**config.mk**
```make
export PLATFORM = ihp-sg13g2
export DESIGN_NAME = uart_rx_frame_counter
export DESIGN_NICKNAME = d
export VERILOG_FILES = /design/src/rtl/uart_rx_pkg.sv /design/src/rtl/uart_rx_sample_decode.sv /design/src/rtl/uart_rx_frame_counter.sv
export SDC_FILE = /design/constraint.sdc
export NUM_CORES = 1
export LEC_CHECK = 0
export ABC_CLOCK_PERIOD_IN_PS = 2100
export BUFFER_PORTS_ARGS = -buffer_cell sg13g2_buf_2
export CAP_MARGIN = 20
export CORE_MARGIN = 20
export CORE_UTILIZATION = 35
export DETAILED_ROUTE_END_ITERATION = 8
export SLEW_MARGIN = 20
export SYNTH_ARGS = -nofsm -noshare
export SYNTH_HDL_FRONTEND = slang
export SYNTH_HIERARCHICAL = 1
export SYNTH_SLANG_ARGS = --single-unit
```
**constraint.sdc**
```tcl
create_clock -name CLK -period 2.1 [get_ports CLK]
set_clock_uncertainty 0.2 [all_clocks]
set_input_delay 0.315 -clock CLK [delete_from_list [all_inputs] [get_ports CLK]]
set_output_delay 0.315 -clock CLK [all_outputs]
set_load 0.02 [all_outputs]
```
**src/rtl/uart_rx_pkg.sv**
```systemverilog
// Shared types and constants for the UART RX frame counter slice.
package uart_rx_pkg;

  typedef enum logic [1:0] {
    ST_IDLE = 2'd0,
    ST_RUN  = 2'd1,
    ST_HOLD = 2'd2
  } state_e;

  typedef enum logic [1:0] {
    FIELD_START  = 2'd0,
    FIELD_DATA   = 2'd1,
    FIELD_PARITY = 2'd2,
    FIELD_STOP   = 2'd3
  } field_e;

  localparam int MIN_PRESCALE = 4;
  localparam int MIN_DATA     = 5;

endpackage

```
**src/rtl/uart_rx_sample_decode.sv**
```systemverilog
// Combinational decode of the oversampling position into majority-vote
// sample strobes and the end-of-bit pulse.
module uart_rx_sample_decode #(
  parameter int PRESCALE_W = 6
) (
  input  logic                  active,
  input  logic [PRESCALE_W-1:0] edge_cnt,
  input  logic [PRESCALE_W-1:0] prescale_q,
  output logic                  sample_stb,
  output logic                  sample_mid,
  output logic                  bit_done
);

  localparam logic [PRESCALE_W-1:0] ONE = PRESCALE_W'(1);

  logic [PRESCALE_W-1:0] half;

  assign half = prescale_q >> 1;

  // Three-sample window around the bit centre, the centre itself, and the last clock of the bit.
  always_comb begin
    sample_stb = 1'b0;
    sample_mid = 1'b0;
    bit_done   = 1'b0;
    if (active) begin
      sample_stb = (edge_cnt == half - ONE) || (edge_cnt == half) || (edge_cnt == half + ONE);
      sample_mid = (edge_cnt == half);
      bit_done   = (edge_cnt == prescale_q - ONE);
    end
  end

endmodule

```
**src/rtl/uart_rx_frame_counter.sv**
```systemverilog
// UART RX edge/bit counter: tracks the oversampling clock within a bit and
// the bit within a frame, with runtime frame configuration latched per frame.
module uart_rx_frame_counter
  import uart_rx_pkg::*;
#(
  parameter int PRESCALE_W = 6,
  parameter int MAX_DATA   = 9
) (
  input  logic                  CLK,
  input  logic                  RST,
  input  logic                  enable,
  input  logic                  par_en,
  input  logic                  stop2,
  input  logic [3:0]            data_len,
  input  logic [PRESCALE_W-1:0] prescale,
  output logic [PRESCALE_W-1:0] edge_cnt,
  output logic [3:0]            bit_cnt,
  output logic [1:0]            field,
  output logic                  sample_stb,
  output logic                  sample_mid,
  output logic                  bit_done,
  output logic                  frame_done,
  output logic                  cfg_err
);

  localparam logic [PRESCALE_W-1:0] ONE_E       = PRESCALE_W'(1);
  localparam logic [PRESCALE_W-1:0] MIN_PRE_L   = PRESCALE_W'(MIN_PRESCALE);
  localparam logic [3:0]            MIN_DATA_L  = 4'(MIN_DATA);
  localparam logic [3:0]            MAX_DATA_L  = 4'(MAX_DATA);

  state_e                state_q, state_d;
  logic [PRESCALE_W-1:0] edge_cnt_q, edge_cnt_d;
  logic [3:0]            bit_cnt_q, bit_cnt_d;
  logic                  cfg_err_q, cfg_err_d;
  logic                  par_en_q, par_en_d;
  logic                  stop2_q, stop2_d;
  logic [3:0]            data_len_q, data_len_d;
  logic [PRESCALE_W-1:0] prescale_q, prescale_d;

  logic                  running;
  logic                  cfg_ok;
  logic                  load_cfg;
  logic [3:0]            frame_len;
  logic [3:0]            last_bit;
  field_e                field_dec;

  assign running   = (state_q == ST_RUN);
  assign cfg_ok    = (prescale >= MIN_PRE_L) && (data_len >= MIN_DATA_L) && (data_len <= MAX_DATA_L);
  assign frame_len = 4'd2 + data_len_q + {3'b000, par_en_q} + {3'b000, stop2_q};
  assign last_bit  = frame_len - 4'd1;

  uart_rx_sample_decode #(
    .PRESCALE_W(PRESCALE_W)
  ) u_decode (
    .active     (running),
    .edge_cnt   (edge_cnt_q),
    .prescale_q (prescale_q),
    .sample_stb (sample_stb),
    .sample_mid (sample_mid),
    .bit_done   (bit_done)
  );

  assign frame_done = bit_done && (bit_cnt_q == last_bit);

  // Field tag follows the latched frame layout: start, data bits, optional parity, then stop bits.
  always_comb begin
    field_dec = FIELD_START;
    if (running) begin
      if (bit_cnt_q == 4'd0) begin
        field_dec = FIELD_START;
      end else if (bit_cnt_q <= data_len_q) begin
        field_dec = FIELD_DATA;
      end else if (par_en_q && (bit_cnt_q == data_len_q + 4'd1)) begin
        field_dec = FIELD_PARITY;
      end else begin
        field_dec = FIELD_STOP;
      end
    end
  end

  // Next-state logic: dropping enable wins over everything; config is only sampled at a frame start.
  always_comb begin
    state_d    = state_q;
    edge_cnt_d = edge_cnt_q;
    bit_cnt_d  = bit_cnt_q;
    cfg_err_d  = cfg_err_q;
    par_en_d   = par_en_q;
    stop2_d    = stop2_q;
    data_len_d = data_len_q;
    prescale_d = prescale_q;
    load_cfg   = 1'b0;

    if (!enable) begin
      state_d    = ST_IDLE;
      edge_cnt_d = '0;
      bit_cnt_d  = 4'd0;
      cfg_err_d  = 1'b0;
    end else begin
      case (state_q)
        ST_IDLE: begin
          load_cfg = 1'b1;
        end
        ST_RUN: begin
          if (bit_done) begin
            edge_cnt_d = '0;
            if (frame_done) begin
              bit_cnt_d = 4'd0;
              load_cfg  = 1'b1;
            end else begin
              bit_cnt_d = bit_cnt_q + 4'd1;
            end
          end else begin
            edge_cnt_d = edge_cnt_q + ONE_E;
          end
        end
        ST_HOLD: begin
          edge_cnt_d = '0;
          bit_cnt_d  = 4'd0;
          cfg_err_d  = 1'b1;
        end
        default: begin
          state_d    = ST_IDLE;
          edge_cnt_d = '0;
          bit_cnt_d  = 4'd0;
          cfg_err_d  = 1'b0;
        end
      endcase

      if (load_cfg) begin
        par_en_d   = par_en;
        stop2_d    = stop2;
        data_len_d = data_len;
        prescale_d = prescale;
        bit_cnt_d  = 4'd0;
        if (!cfg_ok) begin
          state_d    = ST_HOLD;
          edge_cnt_d = '0;
          cfg_err_d  = 1'b1;
        end else begin
          state_d    = ST_RUN;
          edge_cnt_d = (state_q == ST_IDLE) ? ONE_E : '0;
          cfg_err_d  = 1'b0;
        end
      end
    end
  end

  // State, counters and latched configuration registers.
  always_ff @(posedge CLK) begin
    if (RST) begin
      state_q    <= ST_IDLE;
      edge_cnt_q <= '0;
      bit_cnt_q  <= 4'd0;
      cfg_err_q  <= 1'b0;
      par_en_q   <= 1'b0;
      stop2_q    <= 1'b0;
      data_len_q <= 4'd0;
      prescale_q <= '0;
    end else begin
      state_q    <= state_d;
      edge_cnt_q <= edge_cnt_d;
      bit_cnt_q  <= bit_cnt_d;
      cfg_err_q  <= cfg_err_d;
      par_en_q   <= par_en_d;
      stop2_q    <= stop2_d;
      data_len_q <= data_len_d;
      prescale_q <= prescale_d;
    end
  end

  assign edge_cnt = edge_cnt_q;
  assign bit_cnt  = bit_cnt_q;
  assign field    = field_dec;
  assign cfg_err  = cfg_err_q;

endmodule

```
**ihp-sg13g2_excerpts/config.mk**
```make
# From ihp-sg13g2/config.mk (excerpt)
# The design's config.mk overrides what is set with ?=.
export DONT_USE_CELLS += \
sg13g2_lgcp_1 \
sg13g2_sighold \
sg13g2_slgcp_1 \
sg13g2_dfrbp_2
export IO_PLACER_V ?= Metal2
export IO_PLACER_H ?= Metal3
export CORE_MARGIN ?= 17.5
export PLACE_DENSITY ?= 0.65
export MIN_ROUTING_LAYER    ?= Metal2
export MAX_ROUTING_LAYER    ?= Metal5
```
**ihp-sg13g2_excerpts/tech.lef**
```lef
# From ihp-sg13g2/lef/sg13g2_tech.lef (excerpt)
LAYER Metal2
  TYPE ROUTING ;
  DIRECTION VERTICAL ;
  PITCH 0.48 ;
  WIDTH 0.20 ;
END Metal2
LAYER Metal3
  TYPE ROUTING ;
  DIRECTION HORIZONTAL ;
  PITCH 0.42 ;
  WIDTH 0.20 ;
END Metal3
LAYER Metal4
  TYPE ROUTING ;
  DIRECTION VERTICAL ;
  PITCH 0.48 ;
  WIDTH 0.20 ;
END Metal4
LAYER Metal5
  TYPE ROUTING ;
  DIRECTION HORIZONTAL ;
  PITCH 0.42 ;
  WIDTH 0.20 ;
END Metal5
# From ihp-sg13g2/lef/sg13g2_stdcell.lef (excerpt)
SITE CoreSite
  CLASS CORE ;
  SIZE 0.48 BY 3.78 ;
END CoreSite
```
**ihp-sg13g2_excerpts/setRC.tcl**
```tcl
# From ihp-sg13g2/setRC.tcl (excerpt)
# kohm/um and pF/um, for estimates until the routed wires are extracted.
set_layer_rc -layer Metal2 -resistance 2.53519E-03 -capacitance 1.69121E-04
set_layer_rc -layer Metal3 -resistance 1.54329E-03 -capacitance 1.82832E-04
set_layer_rc -layer Metal4 -resistance 6.31424E-04 -capacitance 1.66454E-04
set_layer_rc -layer Metal5 -resistance 6.84051E-04 -capacitance 8.57431E-05
set_wire_rc -signal -resistance 2.07259E-03 -capacitance 1.73072E-04
set_wire_rc -clock -resistance 2.48603E-03 -capacitance 1.44812E-04
```
**ihp-sg13g2_excerpts/cells.lib**
```liberty
/* Excerpt of the cell library that the flow read, with its values unchanged. It holds, for a
   selection of cell families, the type with the most instances after synthesis of the first run.
   Some cells of the worst setup path after synthesis of the first run are included. Some of that
   path's arcs have their delay table, with only the index points near the path's slews and loads.
   Of an arc's conditions, only those that set its delay on the path are kept. The other tables are
   samples, cut to their first index points. Everything else is left out. */
/* ihp-sg13g2/lib/sg13g2_stdcell_typ_1p20V_25C.lib */
library (sg13g2_stdcell_typ_1p20V_25C) {
  delay_model : table_lookup;
  capacitive_load_unit (1,pf);
  leakage_power_unit : "1pW";
  time_unit : "1ns";
  voltage_unit : "1V";
  nom_temperature : 25;
  nom_voltage : 1.2;
  operating_conditions (sg13g2_stdcell_typ_1p20V_25C) {
    process : 1;
    temperature : 25;
    voltage : 1.2;
  }
  power_lut_template (POWER_7x7ds1) {
    variable_1 : input_transition_time;
    variable_2 : total_output_net_capacitance;
  }
  lu_table_template (TIMING_DELAY_7x7ds1) {
    variable_1 : input_net_transition;
    variable_2 : total_output_net_capacitance;
  }
  power_lut_template (passive_POWER_7x1ds1) {
    variable_1 : input_transition_time;
  }
  cell (sg13g2_a21oi_1) {
    area : 9.072;
    cell_leakage_power : 114.477;
    pin (Y) {
      direction : "output";
      function : "!((A1*A2)+B1)";
      max_capacitance : 0.3;
    }
    pin (A1) {
      direction : "input";
      capacitance : 0.00301392;
    }
    pin (A2) {
      direction : "input";
      capacitance : 0.00304949;
    }
    pin (B1) {
      direction : "input";
      capacitance : 0.00287829;
    }
  }
  cell (sg13g2_a22oi_1) {
    area : 10.8486;
    pin (Y) {
      direction : "output";
      function : "!((A1*A2)+(B1*B2))";
      max_capacitance : 0.3;
      timing () {
        related_pin : "A1";
        timing_sense : negative_unate;
        timing_type : combinational;
        when : "(A2 * B1)";
        cell_fall (TIMING_DELAY_7x7ds1) {
          index_1 ("0.0186, 0.0966");
          index_2 ("0.001, 0.0234, 0.039");
          values ( \
            "0.0444888, 0.13967, 0.203851", \
            "0.0760862, 0.181709, 0.246306" \
          );
        }
      }
    }
    pin (A1) {
      direction : "input";
      capacitance : 0.00310361;
    }
    pin (A2) {
      direction : "input";
      capacitance : 0.00309569;
    }
    pin (B1) {
      direction : "input";
      capacitance : 0.00303787;
    }
    pin (B2) {
      direction : "input";
      capacitance : 0.00301539;
    }
  }
  cell (sg13g2_buf_8) {
    area : 23.5872;
    pin (X) {
      direction : "output";
      function : "A";
      max_capacitance : 2.4;
      timing () {
        related_pin : "A";
        timing_sense : positive_unate;
        timing_type : combinational;
        cell_fall (TIMING_DELAY_7x7ds1) {
          index_1 ("0.0186, 0.0966");
          index_2 ("0.001, 0.1872");
          values ( \
            "0.0630408, 0.128584", \
            "0.100198, 0.166951" \
          );
        }
      }
    }
    pin (A) {
      direction : "input";
      capacitance : 0.00856578;
    }
  }
  cell (sg13g2_dfrbpq_1) {
    area : 48.9888;
    cell_leakage_power : 510.516;
    pin (Q) {
      direction : "output";
      function : "IQ";
      max_capacitance : 0.3;
    }
    pin (CLK) {
      direction : "input";
      capacitance : 0.00276968;
      internal_power () {
        rise_power (passive_POWER_7x1ds1) {
          index_1 ("0.0186, 0.0966");
          values ( \
            "0.0110468, 0.0106605" \
          );
        }
      }
    }
    pin (D) {
      direction : "input";
      capacitance : 0.00141962;
    }
    pin (RESET_B) {
      direction : "input";
      capacitance : 0.00508666;
    }
    ff (IQ,IQN) {
      clear : "RESET_B'";
      clocked_on : "CLK";
      next_state : "D";
    }
  }
  cell (sg13g2_mux2_1) {
    area : 18.144;
    cell_leakage_power : 246.339;
    pin (X) {
      direction : "output";
      function : "(!S*A0)+(S*A1)";
      max_capacitance : 0.3;
    }
    pin (A0) {
      direction : "input";
      capacitance : 0.00278055;
    }
    pin (A1) {
      direction : "input";
      capacitance : 0.00288461;
    }
    pin (S) {
      direction : "input";
      capacitance : 0.00505031;
    }
  }
  cell (sg13g2_nor2b_1) {
    area : 9.072;
    cell_leakage_power : 130.258;
    pin (Y) {
      direction : "output";
      function : "!(A+!B_N)";
      max_capacitance : 0.3;
      internal_power () {
        related_pin : "B_N";
        rise_power (POWER_7x7ds1) {
          index_1 ("0.0186, 0.0966");
          index_2 ("0.001, 0.0234");
          values ( \
            "0.00436584, 0.0045332", \
            "0.00426615, 0.00448037" \
          );
        }
      }
    }
    pin (A) {
      direction : "input";
      capacitance : 0.00292348;
    }
    pin (B_N) {
      direction : "input";
      capacitance : 0.00226593;
    }
  }
  cell (sg13g2_nor4_2) {
    area : 21.7728;
    pin (Y) {
      direction : "output";
      function : "!(A+B+C+D)";
      max_capacitance : 0.6;
      timing () {
        related_pin : "D";
        timing_sense : negative_unate;
        timing_type : combinational;
        cell_rise (TIMING_DELAY_7x7ds1) {
          index_1 ("0.0186, 0.0966");
          index_2 ("0.001, 0.0468");
          values ( \
            "0.0622659, 0.339914", \
            "0.0865372, 0.365531" \
          );
        }
      }
    }
    pin (A) {
      direction : "input";
      capacitance : 0.00575888;
    }
    pin (B) {
      direction : "input";
      capacitance : 0.00571716;
    }
    pin (C) {
      direction : "input";
      capacitance : 0.00567206;
    }
    pin (D) {
      direction : "input";
      capacitance : 0.00553397;
    }
  }
  cell (sg13g2_xnor2_1) {
    area : 14.5152;
    cell_leakage_power : 194.767;
    pin (Y) {
      direction : "output";
      function : "!(A^B)";
      max_capacitance : 0.3;
      timing () {
        related_pin : "B";
        timing_sense : positive_unate;
        timing_type : combinational;
        when : "A";
        cell_rise (TIMING_DELAY_7x7ds1) {
          index_1 ("0.174, 0.3294, 0.6408");
          index_2 ("0.001, 0.0234, 0.039");
          values ( \
            "0.121679, 0.190904, 0.234317", \
            "0.151833, 0.223555, 0.266759", \
            "0.193827, 0.272249, 0.315637" \
          );
        }
      }
    }
    pin (A) {
      direction : "input";
      capacitance : 0.00562179;
    }
    pin (B) {
      direction : "input";
      capacitance : 0.00508831;
    }
  }
}
```
# [The excerpt's cells in the synthesized netlist of the first run]
[synth_cells_by_type] cell_type="nor2b_1" count=36 total_area_um2=326.6
[synth_cells_by_type] cell_type="dfrbpq_1" count=25 total_area_um2=1224.7
[synth_cells_by_type] cell_type="mux2_1" count=14 total_area_um2=254.0
[synth_cells_by_type] cell_type="xnor2_1" count=14 total_area_um2=203.2
[synth_cells_by_type] cell_type="a21oi_1" count=13 total_area_um2=117.9
[synth_cells_by_type] cell_type="a22oi_1" count=5 total_area_um2=54.2
[synth_cells_by_type] cell_type="buf_8" count=4 total_area_um2=94.3
[synth_cells_by_type] cell_type="nor4_2" count=2 total_area_um2=43.5
[synth_cells_by_type] cell_type="types not in the excerpt (20)" count=126 total_area_um2=1183.0
[synth_cells_by_type] cell_type="total" count=239 total_area_um2=3501.6

# [Slew, load and delay along the worst setup path after synthesis of the first run]
# Ideal clock, no wire load.
[synth_launch] path_type="register to register" launch_clock_arrival_ns=0.0000
[synth_path_arcs] cell_type="dfrbpq_1" pins="CLK->Q" edges="rise->fall" input_slew_ns=0.0000 fanout=2 load_pF=0.0107 cell_delay_ns=0.1690
[synth_path_arcs] cell_type="buf_8" pins="A->X" edges="fall->fall" input_slew_ns=0.0422 fanout=8 load_pF=0.0300 cell_delay_ns=0.0845
[synth_path_arcs] cell_type="nor3_1" pins="C->Y" edges="fall->rise" input_slew_ns=0.0275 fanout=3 load_pF=0.0112 cell_delay_ns=0.1492
[synth_path_arcs] cell_type="xnor2_1" pins="B->Y" edges="rise->rise" input_slew_ns=0.1786 fanout=1 load_pF=0.0028 cell_delay_ns=0.1283
[synth_path_arcs] cell_type="a21o_1" pins="A2->X" edges="rise->rise" input_slew_ns=0.0808 fanout=1 load_pF=0.0031 cell_delay_ns=0.1178
[synth_path_arcs] cell_type="a22oi_1" pins="A1->Y" edges="rise->fall" input_slew_ns=0.0295 fanout=1 load_pF=0.0030 cell_delay_ns=0.0576
[synth_path_arcs] cell_type="nor4_1" pins="B->Y" edges="fall->rise" input_slew_ns=0.0760 fanout=6 load_pF=0.0371 cell_delay_ns=0.5587
[synth_path_arcs] cell_type="o21ai_1" pins="B1->Y" edges="rise->fall" input_slew_ns=0.6621 fanout=1 load_pF=0.0028 cell_delay_ns=0.1140
[synth_path_arcs] cell_type="a221oi_1" pins="C1->Y" edges="fall->rise" input_slew_ns=0.1104 fanout=2 load_pF=0.0056 cell_delay_ns=0.1282
[synth_path_arcs] cell_type="nor2_1" pins="B->Y" edges="rise->fall" input_slew_ns=0.1391 fanout=1 load_pF=0.0054 cell_delay_ns=0.0668
[synth_path_arcs] cell_type="nor4_2" pins="D->Y" edges="fall->rise" input_slew_ns=0.0461 fanout=3 load_pF=0.0189 cell_delay_ns=0.1794
[synth_path_arcs] cell_type="buf_8" pins="A->X" edges="rise->rise" input_slew_ns=0.2180 fanout=10 load_pF=0.0510 cell_delay_ns=0.1491
[synth_path_arcs] cell_type="mux2_1" pins="S->X" edges="rise->fall" input_slew_ns=0.0466 fanout=1 load_pF=0.0014 cell_delay_ns=0.1519
[synth_capture] arrival_time_ns=2.0545 t_required_ns=1.7782 setup_slack_ns=-0.2763

==> metrics list, run 1 <==
- Endpoints failing setup: 0
- Sw Ratio: 19.7%
- Full die area: approximately 20000 sq um
* Core region area: 9430 sq um
- I/O pin total: 32
* CP max-delay cell: dfrbpq_2
- Avg Vias per Cell: 5.64
- The area growth from synthesis to layout is 19.3%.
- In this run the most critical hold path is launched from enable.
- For this run, the number of Yosys warnings is 4.
- Number of synthesized register bits: 25
- Number of buffers on the longest clock path: 2
* Clk slew on worst S/H paths: roughly 0.05 ns
* Nets@finish: 331
* Clock tree from TritonCTS: done
* Floorplan die width: 140 um
- The final number of max-transition violations is 0.
- Cell area power density: 253 nW/um^2
- On the worst path, the slowest cell contributes a delay of 0.21 ns.
- Final core utilization: 44.3%
* Placement Cell Area: 3980 sq um
* Launch instance of the worst register-to-register path: prescale_q[1]
- Net switching power of the design: about 0.00021 W
- Internal power comes to 0.000847 W.
- In this run the mean area of a mapped cell was 14.7 sq um.
- Final-layout fill cell count: 612
- The design received a total of 0 well taps at floorplan.
- Final instance area: 4180 sq um
- Gate power share: 15.8%
- Post-Route Hold Slack: 0.160 ns
* Power share of the sequential group: about 65%
- The first global-routing pass estimated 10800 um of wire.
* Reported max-cap violation count: 0
- Port buffering added 31 buffers.
- The worst setup path is launched from a flop.
* Maximum number of pins on one net before global-route repair: 9
- Number of iterations in the first detailed-routing pass: 4
- The max-fanout violation count was 0.
- The worst pin sits at a relative slew slack of 87.0%.
- The number of antenna violations at the first check in global routing came to 0.
- The library cells used most frequently in the layout, excluding fill and tap cells, are nor2b_1, buf_2, tiehi.
- Footprint of the multi-input gates: 2120 sq um
* Weighted congestion reported at the end of routability-driven placement: 0.501
- The final count of hold timing violations came to 0.
- For the worst-skew pair, the clock arrives at the later sink with an insertion delay of 0.20 ns.
- Worst path arrival time: roughly 1.5 ns
- After layout, the minimum clock period comes to 2.01 ns.
- The critical path starts at prescale_q[1].
- Synth Flop Type: dfrbpq_1
- The number of different library cells used by synthesis comes to 28.
- Overall routing resource usage: approximately 4.8%
* Share of the clock period used by the worst path: 95.9%
* Top fanout value on the critical path: 4
* Via count of the first global-routing pass: about 1800
- Num CTS Buffers: 5
- Top cell family by delay on the critical path: simple AND/OR/NAND/NOR gates
- Vias: approximately 1800
* Leading cell type in the layout, fill and taps excluded: nor2b_1
- Drc violations: 0
* Core Rows: 25
- H-Tree Depth: 2
- Outcome: finished clean
- Count of inserted antenna diode cells: 0
- Worst Setup Slack, final: 0.0853 ns
- Fraction of layout cells with a size suffix above 1: around 17%
- For the pin with the worst max-slew slack, the measured transition is 0.326 ns.
* Buffers plus inverters on the worst setup path: 1
* Final antenna-violating net count: 0
- Counting every sink on the clock net gives 25.
- Setup repair after global routing could not meet its margin everywhere.
- CTS Root Cell: buf_4
- After legalization and detailed placement, the total HPWL measured 5450 um.
- Derived from the worst setup path, the maximum achievable clock frequency is 0.496 GHz.
* DRT Wirelength: 6910 um
- Crit Path Category: reg2out
* Post-route total power: between 0.001 and 0.0015 W
* Sequence of cells on the critical path: nor3_2 -> xnor2_1 -> a21o_1 -> a22oi_1 -> nor4_2 -> o21ai_1 -> a221oi_1 -> and2_2 -> buf_8
* Seq/Total Area, Yosys: roughly a third
- Syn Inst Count: 239
* Height of the die: 140 um
- Worst VDD drop: ~2200 uV
* Effective utilization at floorplan: a little under two fifths
- Post-Place Worst Slack: 0.0510 ns
- The first routing iteration left 74 violations.
- Global route total overflow: 0
- Share of power burned in the clock network: 19.1%
- The tightest min-delay check is of the in2reg type.
- Register Area: approximately 1200 sq um
* Leakage power: 340 nW
* Worst path required time: 1.58 ns
- The worst setup path is captured at an output port.
- Dividing the detail-routed wire length by the instance count gives 21.8 um.
- Number of hold buffers added after CTS: 0
- Netlist Area Pre-Place: 3500 sq um
==> registers in the layout, summed over array words and instances, names as in the netlist <==
name / flops
stop2_q: 1
prescale_q: 6
bit_cnt: 4
par_en_q: 1
data_len_q: 4
edge_cnt: 6
state_q: 2
cfg_err: 1
==> layout make-up <==
type,count,area share (%)
multi-input combinational,193,50.9
sequential,25,29.5
timing repair buffer,55,11.8
tie,25,4.34
clock buffer,5,1.74
inverter,11,1.43
clock inverter,3,0.391
==> worst register-to-register path: stages (launching register included) <==
cell and delay (ns):
dfrbpq_2 0.21, nor3_2 0.14, xnor2_1 0.12, a21o_1 0.12, a22oi_1 0.08, nor4_2 0.18
o21ai_1 0.07, a221oi_1 0.13, nor2_1 0.08, nor4_2 0.11, buf_2 0.12, buf_8 0.09
mux2_1 0.16
==> power groups by stage <==
stage | combinational [W] | sequential, W | clock, W
after floorplan | 0.000130 | 0.000689 | 0
after global placement | 0.000151 | 0.000694 | 0
after detailed placement | 0.000154 | 0.000695 | 0
after CTS | 0.000155 | 0.000685 | 0.000209
after global routing | 0.000182 | 0.000689 | 0.000223
final | 0.000167 | 0.000686 | 0.000202
==> per-layer routing <==
metal | global-route usage [%] | up-vias | routed length (um)
Metal2 | 12.2 | 776 | 3800
Metal4 | 0 | 0 | 189
Metal5 | 0 | - | 0
Metal1 | - | 967 | -
Metal3 | 7.70 | 44 | 2920
==> worst paths after layout <==
check                           slack [ns]    endpoint  depth (start not counted)
worst max-delay path                  0.09  frame_done                          9
worst min-delay path                  0.16     cfg_err                          3
worst max register to register        0.18     stop2_q                         12
worst min register to register        0.17  state_q[1]                          1
==> stage by stage <==
stage                     instances  TNS, ns
final                           317        0
after global routing            317  -0.0173
after CTS                       312        0
after detailed placement        303        0
after global placement          303        0
after floorplan                 263   -0.139
==> what timing repair did <==
item,CTS,global route
setup buffers,1,5
endpoints found under the setup margin,1,13
pin swaps,1,4
hold endpoints to repair,0,0
gates resized for setup,1,10
==> kinds of logic (layout without fill, tap and decap cells) <==
logic type	after synthesis	count (layout)	synth area share (%)
AO/OA/AOI/OAI	35	35	10.3
XOR/XNOR	24	24	9.95
buffers and inverters	20	74	5.44
flip-flops	25	25	35.0
multiplexers	16	16	8.39
other	1	25	0.207
AND/OR/NAND/NOR	118	118	30.8
==> Yosys cell counts (5+ instances only) <==
library cell,count,share of area [%]
nor2b_1,36,9.3
dfrbpq_1,25,35
nor2_1,20,4.1
mux2_1,14,7.3
xnor2_1,14,5.8
a21oi_1,13,3.4
inv_1,11,1.7
nand2_1,11,2.3
o21ai_1,10,2.6
xor2_1,10,4.1
nand2b_1,9,2.3
nor3_1,9,2.3
nor4_1,8,2.5
nand3_1,6,1.6
a22oi_1,5,1.5
and2_1,5,1.3
buf_1,5,1.0
Power figures use the tool's default switching activity.
==> run 2: changes to the inputs <==
--- a/config.mk
+++ b/config.mk
@@ -5,7 +5,7 @@
 export SDC_FILE = /design/constraint.sdc
 export NUM_CORES = 1
 export LEC_CHECK = 0
-export ABC_CLOCK_PERIOD_IN_PS = 2100
+export ABC_CLOCK_PERIOD_IN_PS = 2500
 export BUFFER_PORTS_ARGS = -buffer_cell sg13g2_buf_2
 export CAP_MARGIN = 20
 export CORE_MARGIN = 20
==> constraint.sdc (replaced) <==
create_clock -name CLK -period 2.5 [get_ports CLK]
set_clock_uncertainty 0.2 [all_clocks]
set_input_delay 0.375 -clock CLK [delete_from_list [all_inputs] [get_ports CLK]]
set_output_delay 0.375 -clock CLK [all_outputs]
set_load 0.02 [all_outputs]
==> run 2 against run 1 <==
Net effect:
- sequential power decreased by 16%
- critical path depth is the same
- cell count shrank 3.2%
- sequential share of layout area rose by 0.98 points
- clock power fell by 18%
- hold slack better by 0.00054 ns
- non-clock buffer count fell by 10
- register-to-register slack gained 0.21 ns
- global-route usage down 0.20 points
- setup slack better by 0.16 ns
- die area unchanged
==> metrics list, run 2 (same netlist as run 1, synthesis figures left out) <==
- Post-DP HPWL: 5120 um (was 5450 um)
- Launch instance of the worst register-to-register path: prescale_q[1] (unchanged)
* Leading cell type in the layout, fill and taps excluded: nor2b_1 (unchanged)
* Number of buffers on the longest clock path: 2 (unchanged)
- Reported max-cap violation count: 0 (unchanged)
* Sw Ratio: 18.9% (was 19.7%)
- The final setup violation count was 0 (unchanged).
- Core Rows: 25 (unchanged)
- The internal power summed over all cells is 0.000704 W (was 0.000847 W).
- The static power due to leakage came to 350 nW (was 340 nW).
- Cell area power density: 216 nW/um^2 (was 253 nW/um^2)
- CP max-delay cell: dfrbpq_1 (was dfrbpq_2)
- Post_cts resized: 0 (was 1)
* Top fanout value on the critical path: 8 (was 4)
- Leading cell types in the layout, fill and taps excluded: nor2b_1, buf_2, dfrbpq_1, tiehi, nor2_1 (was nor2b_1, buf_2, tiehi).
- Count of buffers from port buffering: 31 (unchanged)
* Fraction of layout cells with a size suffix above 1: 13.7% (was 17.0%)
- Max-Slew Margin vs Limit: 88.8% (was 87.0%)
* DRT Metal2 WL: 3450 um (was 3800 um)
- Post-Place Worst Slack: 0.291 ns (was 0.0510 ns)
- Worst-Skew Late Latency: 0.19 ns (was 0.20 ns)
- Min-Delay Path Depth: 1 (was 3)
- Number of max-fanout violations in the final report: 0 (unchanged)
- I/O pin total: 32 (unchanged)
- The slew at the pin closest to its max-slew limit came to 0.281 ns (was 0.326 ns).
* Buffers plus inverters on the worst setup path: 1 (unchanged)
* Sequence of cells on the critical path: nor3_2 -> xnor2_1 -> a21o_1 -> a22oi_1 -> nor4_1 -> o21ai_1 -> a221oi_1 -> and2_1 -> buf_2 (was nor3_2 -> xnor2_1 -> a21o_1 -> a22oi_1 -> nor4_2 -> o21ai_1 -> a221oi_1 -> and2_2 -> buf_8)
- Clk slew on worst S/H paths: 0.05 ns (about the same)
* Startpoint type of the worst setup path: flop (unchanged)
* Net switching power of the design: 0.000164 W (was 0.000207 W)
* DRC violation total after the first TritonRoute iteration: 56 (was 74)
- Core region area: 9430 sq um (unchanged)
- Nets@finish: 321 (was 331)
- The iteration count of the initial detailed-routing pass is 4 (unchanged).
- Top cell family by delay on the critical path: simple AND/OR/NAND/NOR gates (unchanged)
- The root cell of the clock tree was buf_4 (unchanged).
* Count of inserted antenna diode cells: 0 (unchanged)
- Area growth from synthesis to final layout: 14.9% (was 19.3%)
* Worst path required time: 1.92 ns (was 1.58 ns)
* Post-route total power: 0.000868 W (was 0.00105 W)
* Max-slew violation count: 0 (unchanged)
- The total global routing track utilization came to 4.63% (was 4.83%).
- The CTS tree is done (unchanged).
- The via count is 1722 (was 1787).
- Outcome: finished clean (unchanged).
- Crit Path Category: reg2out (unchanged)
- Tightest Hold Check Type: reg2reg (was in2reg)
- The first-pass GRT wire length came to 10300 um (was 10800 um).
- The overall die height came to 140 um (unchanged).
* Final cell count without fillers: 307 (was 317)
* Final antenna-violating net count: 0 (unchanged)
* R2r setup slk: 0.39 ns (was 0.18 ns)
* Share of power burned in the clock network: 19.0% (was 19.1%)
- In the finished design, the share of the clock period the worst path needs comes to 90.4%.
* Global route total overflow: 0 (unchanged)
- The clock sink count was 25 (unchanged).
- The total negative setup slack came to 0 ns (unchanged).
* Minimum period implied by the final worst setup slack: 2.26 ns
- The die outline area was 19600 sq um (unchanged).
- Max incr delay on CP: 0.25 ns (was 0.21 ns)
- Start point of the worst min-delay path: state_q[0] (was enable)
* H-Tree Depth: 2 (unchanged)
* Avg Vias per Cell: 5.61 (was 5.64)
- Weighted congestion reported at the end of routability-driven placement: 0.495 (was 0.501)
- The number of antenna violations at the first check in global routing is 0 (unchanged).
- The worst path setup slack after routing was 0.241 ns (was 0.0853 ns).
- For this run, the top clock speed supported by timing is 0.443 GHz.
* Start point of the critical path: prescale_q[1] (unchanged)
- The length in cells of the worst reg-to-reg path came to 11 (was 12).
- Number of hold buffers added after CTS: 0 (unchanged)
- The largest vdd supply drop was 1540 uV (was 2230 uV).
- The number of buffers inserted to repair setup after CTS is 0 (was 1).
- The maximum number of pins on one net before global-route repair is 9 (unchanged).
* Power share of the sequential group: 66.2% (was 65.1%)
- The number of global-route vias before repair is 1722 (was 1806).
* Metal3 routed WL: 2790 um (was 2920 um)
- The type of destination of the critical path is an output port (unchanged).
* Number of cells after detailed placement: 299 (was 303)
- The total clock buffers created by CTS was 5 (unchanged).
* Floorplan die width: 140 um (unchanged)
* Final count of hold timing violations: 0 (unchanged)
- WL/cell: 20.7 um (was 21.8 um)
- Gate power share: 14.8% (was 15.8%)
- Setup repair after global routing missed its margin: no (was yes).
- Worst path arrival time: 1.68 ns (was 1.50 ns)
- The overall routed net length came to 6350 um (was 6910 um).
- The amount of wire on Metal4 after detailed routing is 110 um (was 189 um).
* Endpoint of the lowest-slack register-to-register path: prescale_q[0] (was stop2_q)
- The DRC violation count after routing came to 0 (unchanged).
- The number of cells on the critical path is 9 (unchanged).
* Effective utilization at floorplan: 37.1% (unchanged)
- The number of well-tap cells placed was 0 (unchanged).
- The endpoint of the most critical setup path is frame_done (unchanged).
==> run 2: cell count changes in the layout (fill, tap and decap cells not counted), sizes merged <==
cell / previous run / this run
buf: 60 / 50
==> run 2: per-layer routing <==
metal	share of wire, %	global-route usage (%)
Metal5	0	0
Metal4	1.7	0
Metal3	44	7.49
Metal2	54	11.5
==> run 2: layout make-up <==
| class | instances | area [sq um] |
|---|---|---|
| timing repair buffer | 45 | 383 |
| fill | 609 | 5410 |
| inverter | 11 | 59.9 |
| clock buffer | 5 | 72.6 |
| multi-input combinational | 193 | 2090 |
| tie | 25 | 181 |
| clock inverter | 3 | 16.3 |
| sequential | 25 | 1220 |
==> run 2: power by group through the flow <==
stage / logic [W] / registers [W] / clock network, W
final: 0.000129 / 0.000575 / 0.000165
after global routing: 0.000143 / 0.000576 / 0.000186
after CTS: 0.000128 / 0.000574 / 0.000171
after detailed placement: 0.000127 / 0.000582 / 0
after global placement: 0.000127 / 0.000581 / 0
after floorplan: 0.000107 / 0.000579 / 0
==> run 2: per-stage QoR <==
step,hold slack (ns),util (%),cell area [sq um]
after floorplan,0.100,-,3680
after global placement,0.150,41.6,3930
after detailed placement,0.147,41.6,3930
after CTS,0.167,42.6,4020
after global routing,0.179,42.7,4020
final,0.161,42.7,4020
==> run 2: worst min path at each step <==
stage	end
floorplan	state_q[1]
global placement	state_q[1]
detailed placement	state_q[1]
CTS	state_q[1]
global route	state_q[1]
finish	state_q[1]
==> run 3: changes to the inputs <==
==> constraint.sdc (replaced) <==
create_clock -name CLK -period 2.5 [get_ports CLK]
set_clock_uncertainty 0.2 [all_clocks]
set_input_delay 0.25 -clock CLK [delete_from_list [all_inputs] [get_ports CLK]]
set_output_delay 0.25 -clock CLK [all_outputs]
set_load 0.02 [all_outputs]
==> run 3 against run 2 <==
Net effect:
- setup slack worse by 0.011 ns
- count of clock-buffer cells in the layout unchanged
- register-to-register slack worse by 0.16 ns
- die area unchanged
- final area down 0.54%
- non-clock buffer count down 2
- wire length up 2.3%
- sequential cell count unchanged
- sequential power about the same
- core utilization down 0.23 points
- critical path type is now reg2reg
- critical endpoint is now prescale_q[1]
==> metrics list, run 3 (same netlist as run 1, synthesis figures left out) <==
* Outcome: finished clean (unchanged)
* Final count of hold timing violations: 0 (unchanged)
* Avg Vias per Cell: 5.67 (was 5.61)
* CTS Root Cell: buf_4 (unchanged)
* Least-Margin Pin Slew: 0.294 ns (was 0.281 ns)
- Final instance area: 4000 sq um (was 4020 sq um)
* Core Rows: 25 (unchanged)
- The fmax came to 0.441 GHz (was 0.443 GHz).
- I/O pin total: 32 (unchanged)
- The DRC violation count after routing is 0 (unchanged).
- The data arrival time at the worst-slack endpoint is 2.15 ns (was 1.68 ns).
- Via count of the first global-routing pass: 1769 (was 1722)
- Tightest Hold Check Type: in2reg (was reg2reg)
- Setup repair after global routing missed its margin: no (unchanged).
* Leading cell type in the layout, fill and taps excluded: nor2b_1 (unchanged)
- Floorplan die width: 140 um (unchanged)
* Core region area: 9430 sq um (unchanged)
- Clk slew on worst S/H paths: 0.05 ns (about the same)
* Cell area power density: 218 nW/um^2 (was 216 nW/um^2)
- The final weighted congestion in routability-driven placement was 0.495 (about the same).
- Maximum number of pins on one net before global-route repair: 9 (unchanged)
- Area growth from synthesis to final layout: 14.3% (was 14.9%)
- The stage delay of the slowest cell on the critical path is 0.25 ns (about the same).
- Final antenna-violating net count: 0 (unchanged)
* Clock tree from TritonCTS: done (unchanged)
- Setup TNS: 0 ns (unchanged)
* Max-Slew Margin vs Limit: 88.3% (was 88.8%)
* Reported max-cap violation count: 0 (unchanged)
- Leakage power: 351 nW (was 350 nW)
* Crit Path Category: reg2reg (was reg2out)
* Post-CTS Setup Inserts: 0 (unchanged)
- Power share of the sequential group: 66.0% (was 66.2%)
- The final setup violation count is 0 (unchanged).
- Full die area: 19600 sq um (unchanged)
* Count of inserted antenna diode cells: 0 (unchanged)
- The area after detailed placement is 3910 sq um (was 3930 sq um).
* Total clock sinks: 25 (unchanged)
- Leading cell types in the layout, fill and taps excluded: nor2b_1, buf_2, dfrbpq_1, tiehi, nor2_1 (unchanged)
- The final number of max-transition violations is 0 (unchanged).
- Net switching power of the design: 0.000169 W (was 0.000164 W)
* Vias: 1728 (was 1722)
- The switching part of the total was 19.3% (was 18.9%).
- The number of well-tap cells placed is 0 (unchanged).
* Sort of element at the end of the critical path: flop (was output port)
- Startpoint type of the worst setup path: flop (unchanged)
* Worst-Skew Late Latency: 0.20 ns (was 0.19 ns)
* Post_cts resized: 0 (unchanged)
- The period utilization was 90.8% (was 90.4%).
- Minimum period implied by the final worst setup slack: 2.27 ns (was 2.26 ns)
- Worst path required time: 2.38 ns (was 1.92 ns)
- Number of iterations in the first detailed-routing pass: 4 (unchanged)
- The quantity of hold-fixing buffers added after cts was 0 (unchanged).
- Height of the die: 140 um (unchanged)
- The first-pass GRT wire length was 10600 um (was 10300 um).
- The wire length per cell after detailed routing was 21.3 um (was 20.7 um).
* Buffers plus inverters on the worst setup path: 1 (unchanged)
- The initial core utilization was 37.1% (unchanged).
* Post-DP HPWL: 5110 um (was 5120 um)
- The overall routed net length is 6500 um (was 6350 um).
* Gate power share: 14.6% (was 14.8%)
- The final-stage net count came to 319 (was 321).
- The internal power summed over all cells was 0.000703 W (was 0.000704 W).
- Number of buffers on the longest clock path: 2 (unchanged)
* Number of antenna violations at the first check in global routing: 0 (unchanged)
- The maximum level of the CTS H-tree came to 2 (unchanged).
- The proportion of layout cells with a drive suffix above 1 is 13.4% (was 13.7%).
- The power share of the clock group was 19.5% (was 19.0%).
- The max-fanout violation count is 0 (unchanged).
- Sequence of cells on the critical path: nor3_1 -> xnor2_1 -> a21o_1 -> a22oi_1 -> nor4_1 -> o21ai_1 -> a221oi_1 -> nor2_1 -> nor4_2 -> buf_1 -> mux2_2 (was nor3_2 -> xnor2_1 -> a21o_1 -> a22oi_1 -> nor4_1 -> o21ai_1 -> a221oi_1 -> and2_1 -> buf_2).
- The total congestion overflow came to 0 (unchanged).
* CP max-delay cell: dfrbpq_1 (unchanged)
* Count of buffers from port buffering: 31 (unchanged)
- The family of cells with the greatest summed delay on the critical path is simple AND/OR/NAND/NOR gates (unchanged).
* Final core utilization: 42.4% (was 42.7%)
* DRC violation total after the first TritonRoute iteration: 72 (was 56)
* Worst VDD drop: 1850 uV (was 1540 uV)
- The total global routing track utilization came to 4.72% (was 4.63%).
* Num CTS Buffers: 5 (unchanged)
- The maximum net fanout on the critical path came to 8 (unchanged).
==> run 3: per-layer routing <==
layer / wire length (um) / track usage [%] / vias to the layer above
Metal1: - / - / 938
Metal4: 56 / 0 / 0
Metal2: 3480 / 11.5 / 776
Metal5: 0 / 0 / -
Metal3: 2960 / 7.81 / 14
==> run 3: worst paths after layout <==
path | start | end | slack [ns] | cells past startpoint
setup / recovery | prescale_q[1] | prescale_q[1] | 0.23 | 11
setup reg to reg | prescale_q[1] | prescale_q[1] | 0.23 | 11
hold / removal | par_en | par_en_q | 0.11 | 3
hold reg to reg | state_q[0] | state_q[1] | 0.15 | 1
==> run 3: power by group through the flow <==
stage | logic, W | clock network [W] | registers [W]
global route | 0.000141 | 0.000190 | 0.000577
CTS | 0.000127 | 0.000177 | 0.000575
floorplan | 0.000107 | 0 | 0.000579
finish | 0.000127 | 0.000170 | 0.000575
global placement | 0.000125 | 0 | 0.000582
detailed placement | 0.000126 | 0 | 0.000583
==> run 3: per-stage QoR <==
stage                     total power [W]  std cells  hold WS (ns)  worst slack (ns)
after floorplan                  0.000686        263         0.100             0.124
after global placement           0.000707        297         0.156             0.387
after detailed placement         0.000709        297         0.144             0.238
after CTS                        0.000879        305        0.0998             0.224
after global routing             0.000908        305         0.102            0.0699
final                            0.000872        305         0.109             0.230
==> run 3: final cells by class <==
type | instances | area, sq um
Fill cell | 604 | 5430
Multi-Input combinational cell | 193 | 2080
Sequential cell | 25 | 1220
Timing Repair Buffer | 43 | 368
Tie cell | 25 | 181
Clock buffer | 5 | 72.6
Inverter | 11 | 59.9
Clock inverter | 3 | 16.3
==> run 3: worst reg2reg max path: cells and delay by family (launching register included) <==
| family | cells | stage delay [ns] |
|---|---|---|
| and+or+nand+nor | 4 | 0.75 |
| DFF | 1 | 0.25 |
| AOI/OAI and AO/OA | 4 | 0.41 |
| muxes | 1 | 0.21 |
| buffers and inverters | 1 | 0.21 |
| xor gates and xnor gates | 1 | 0.14 |
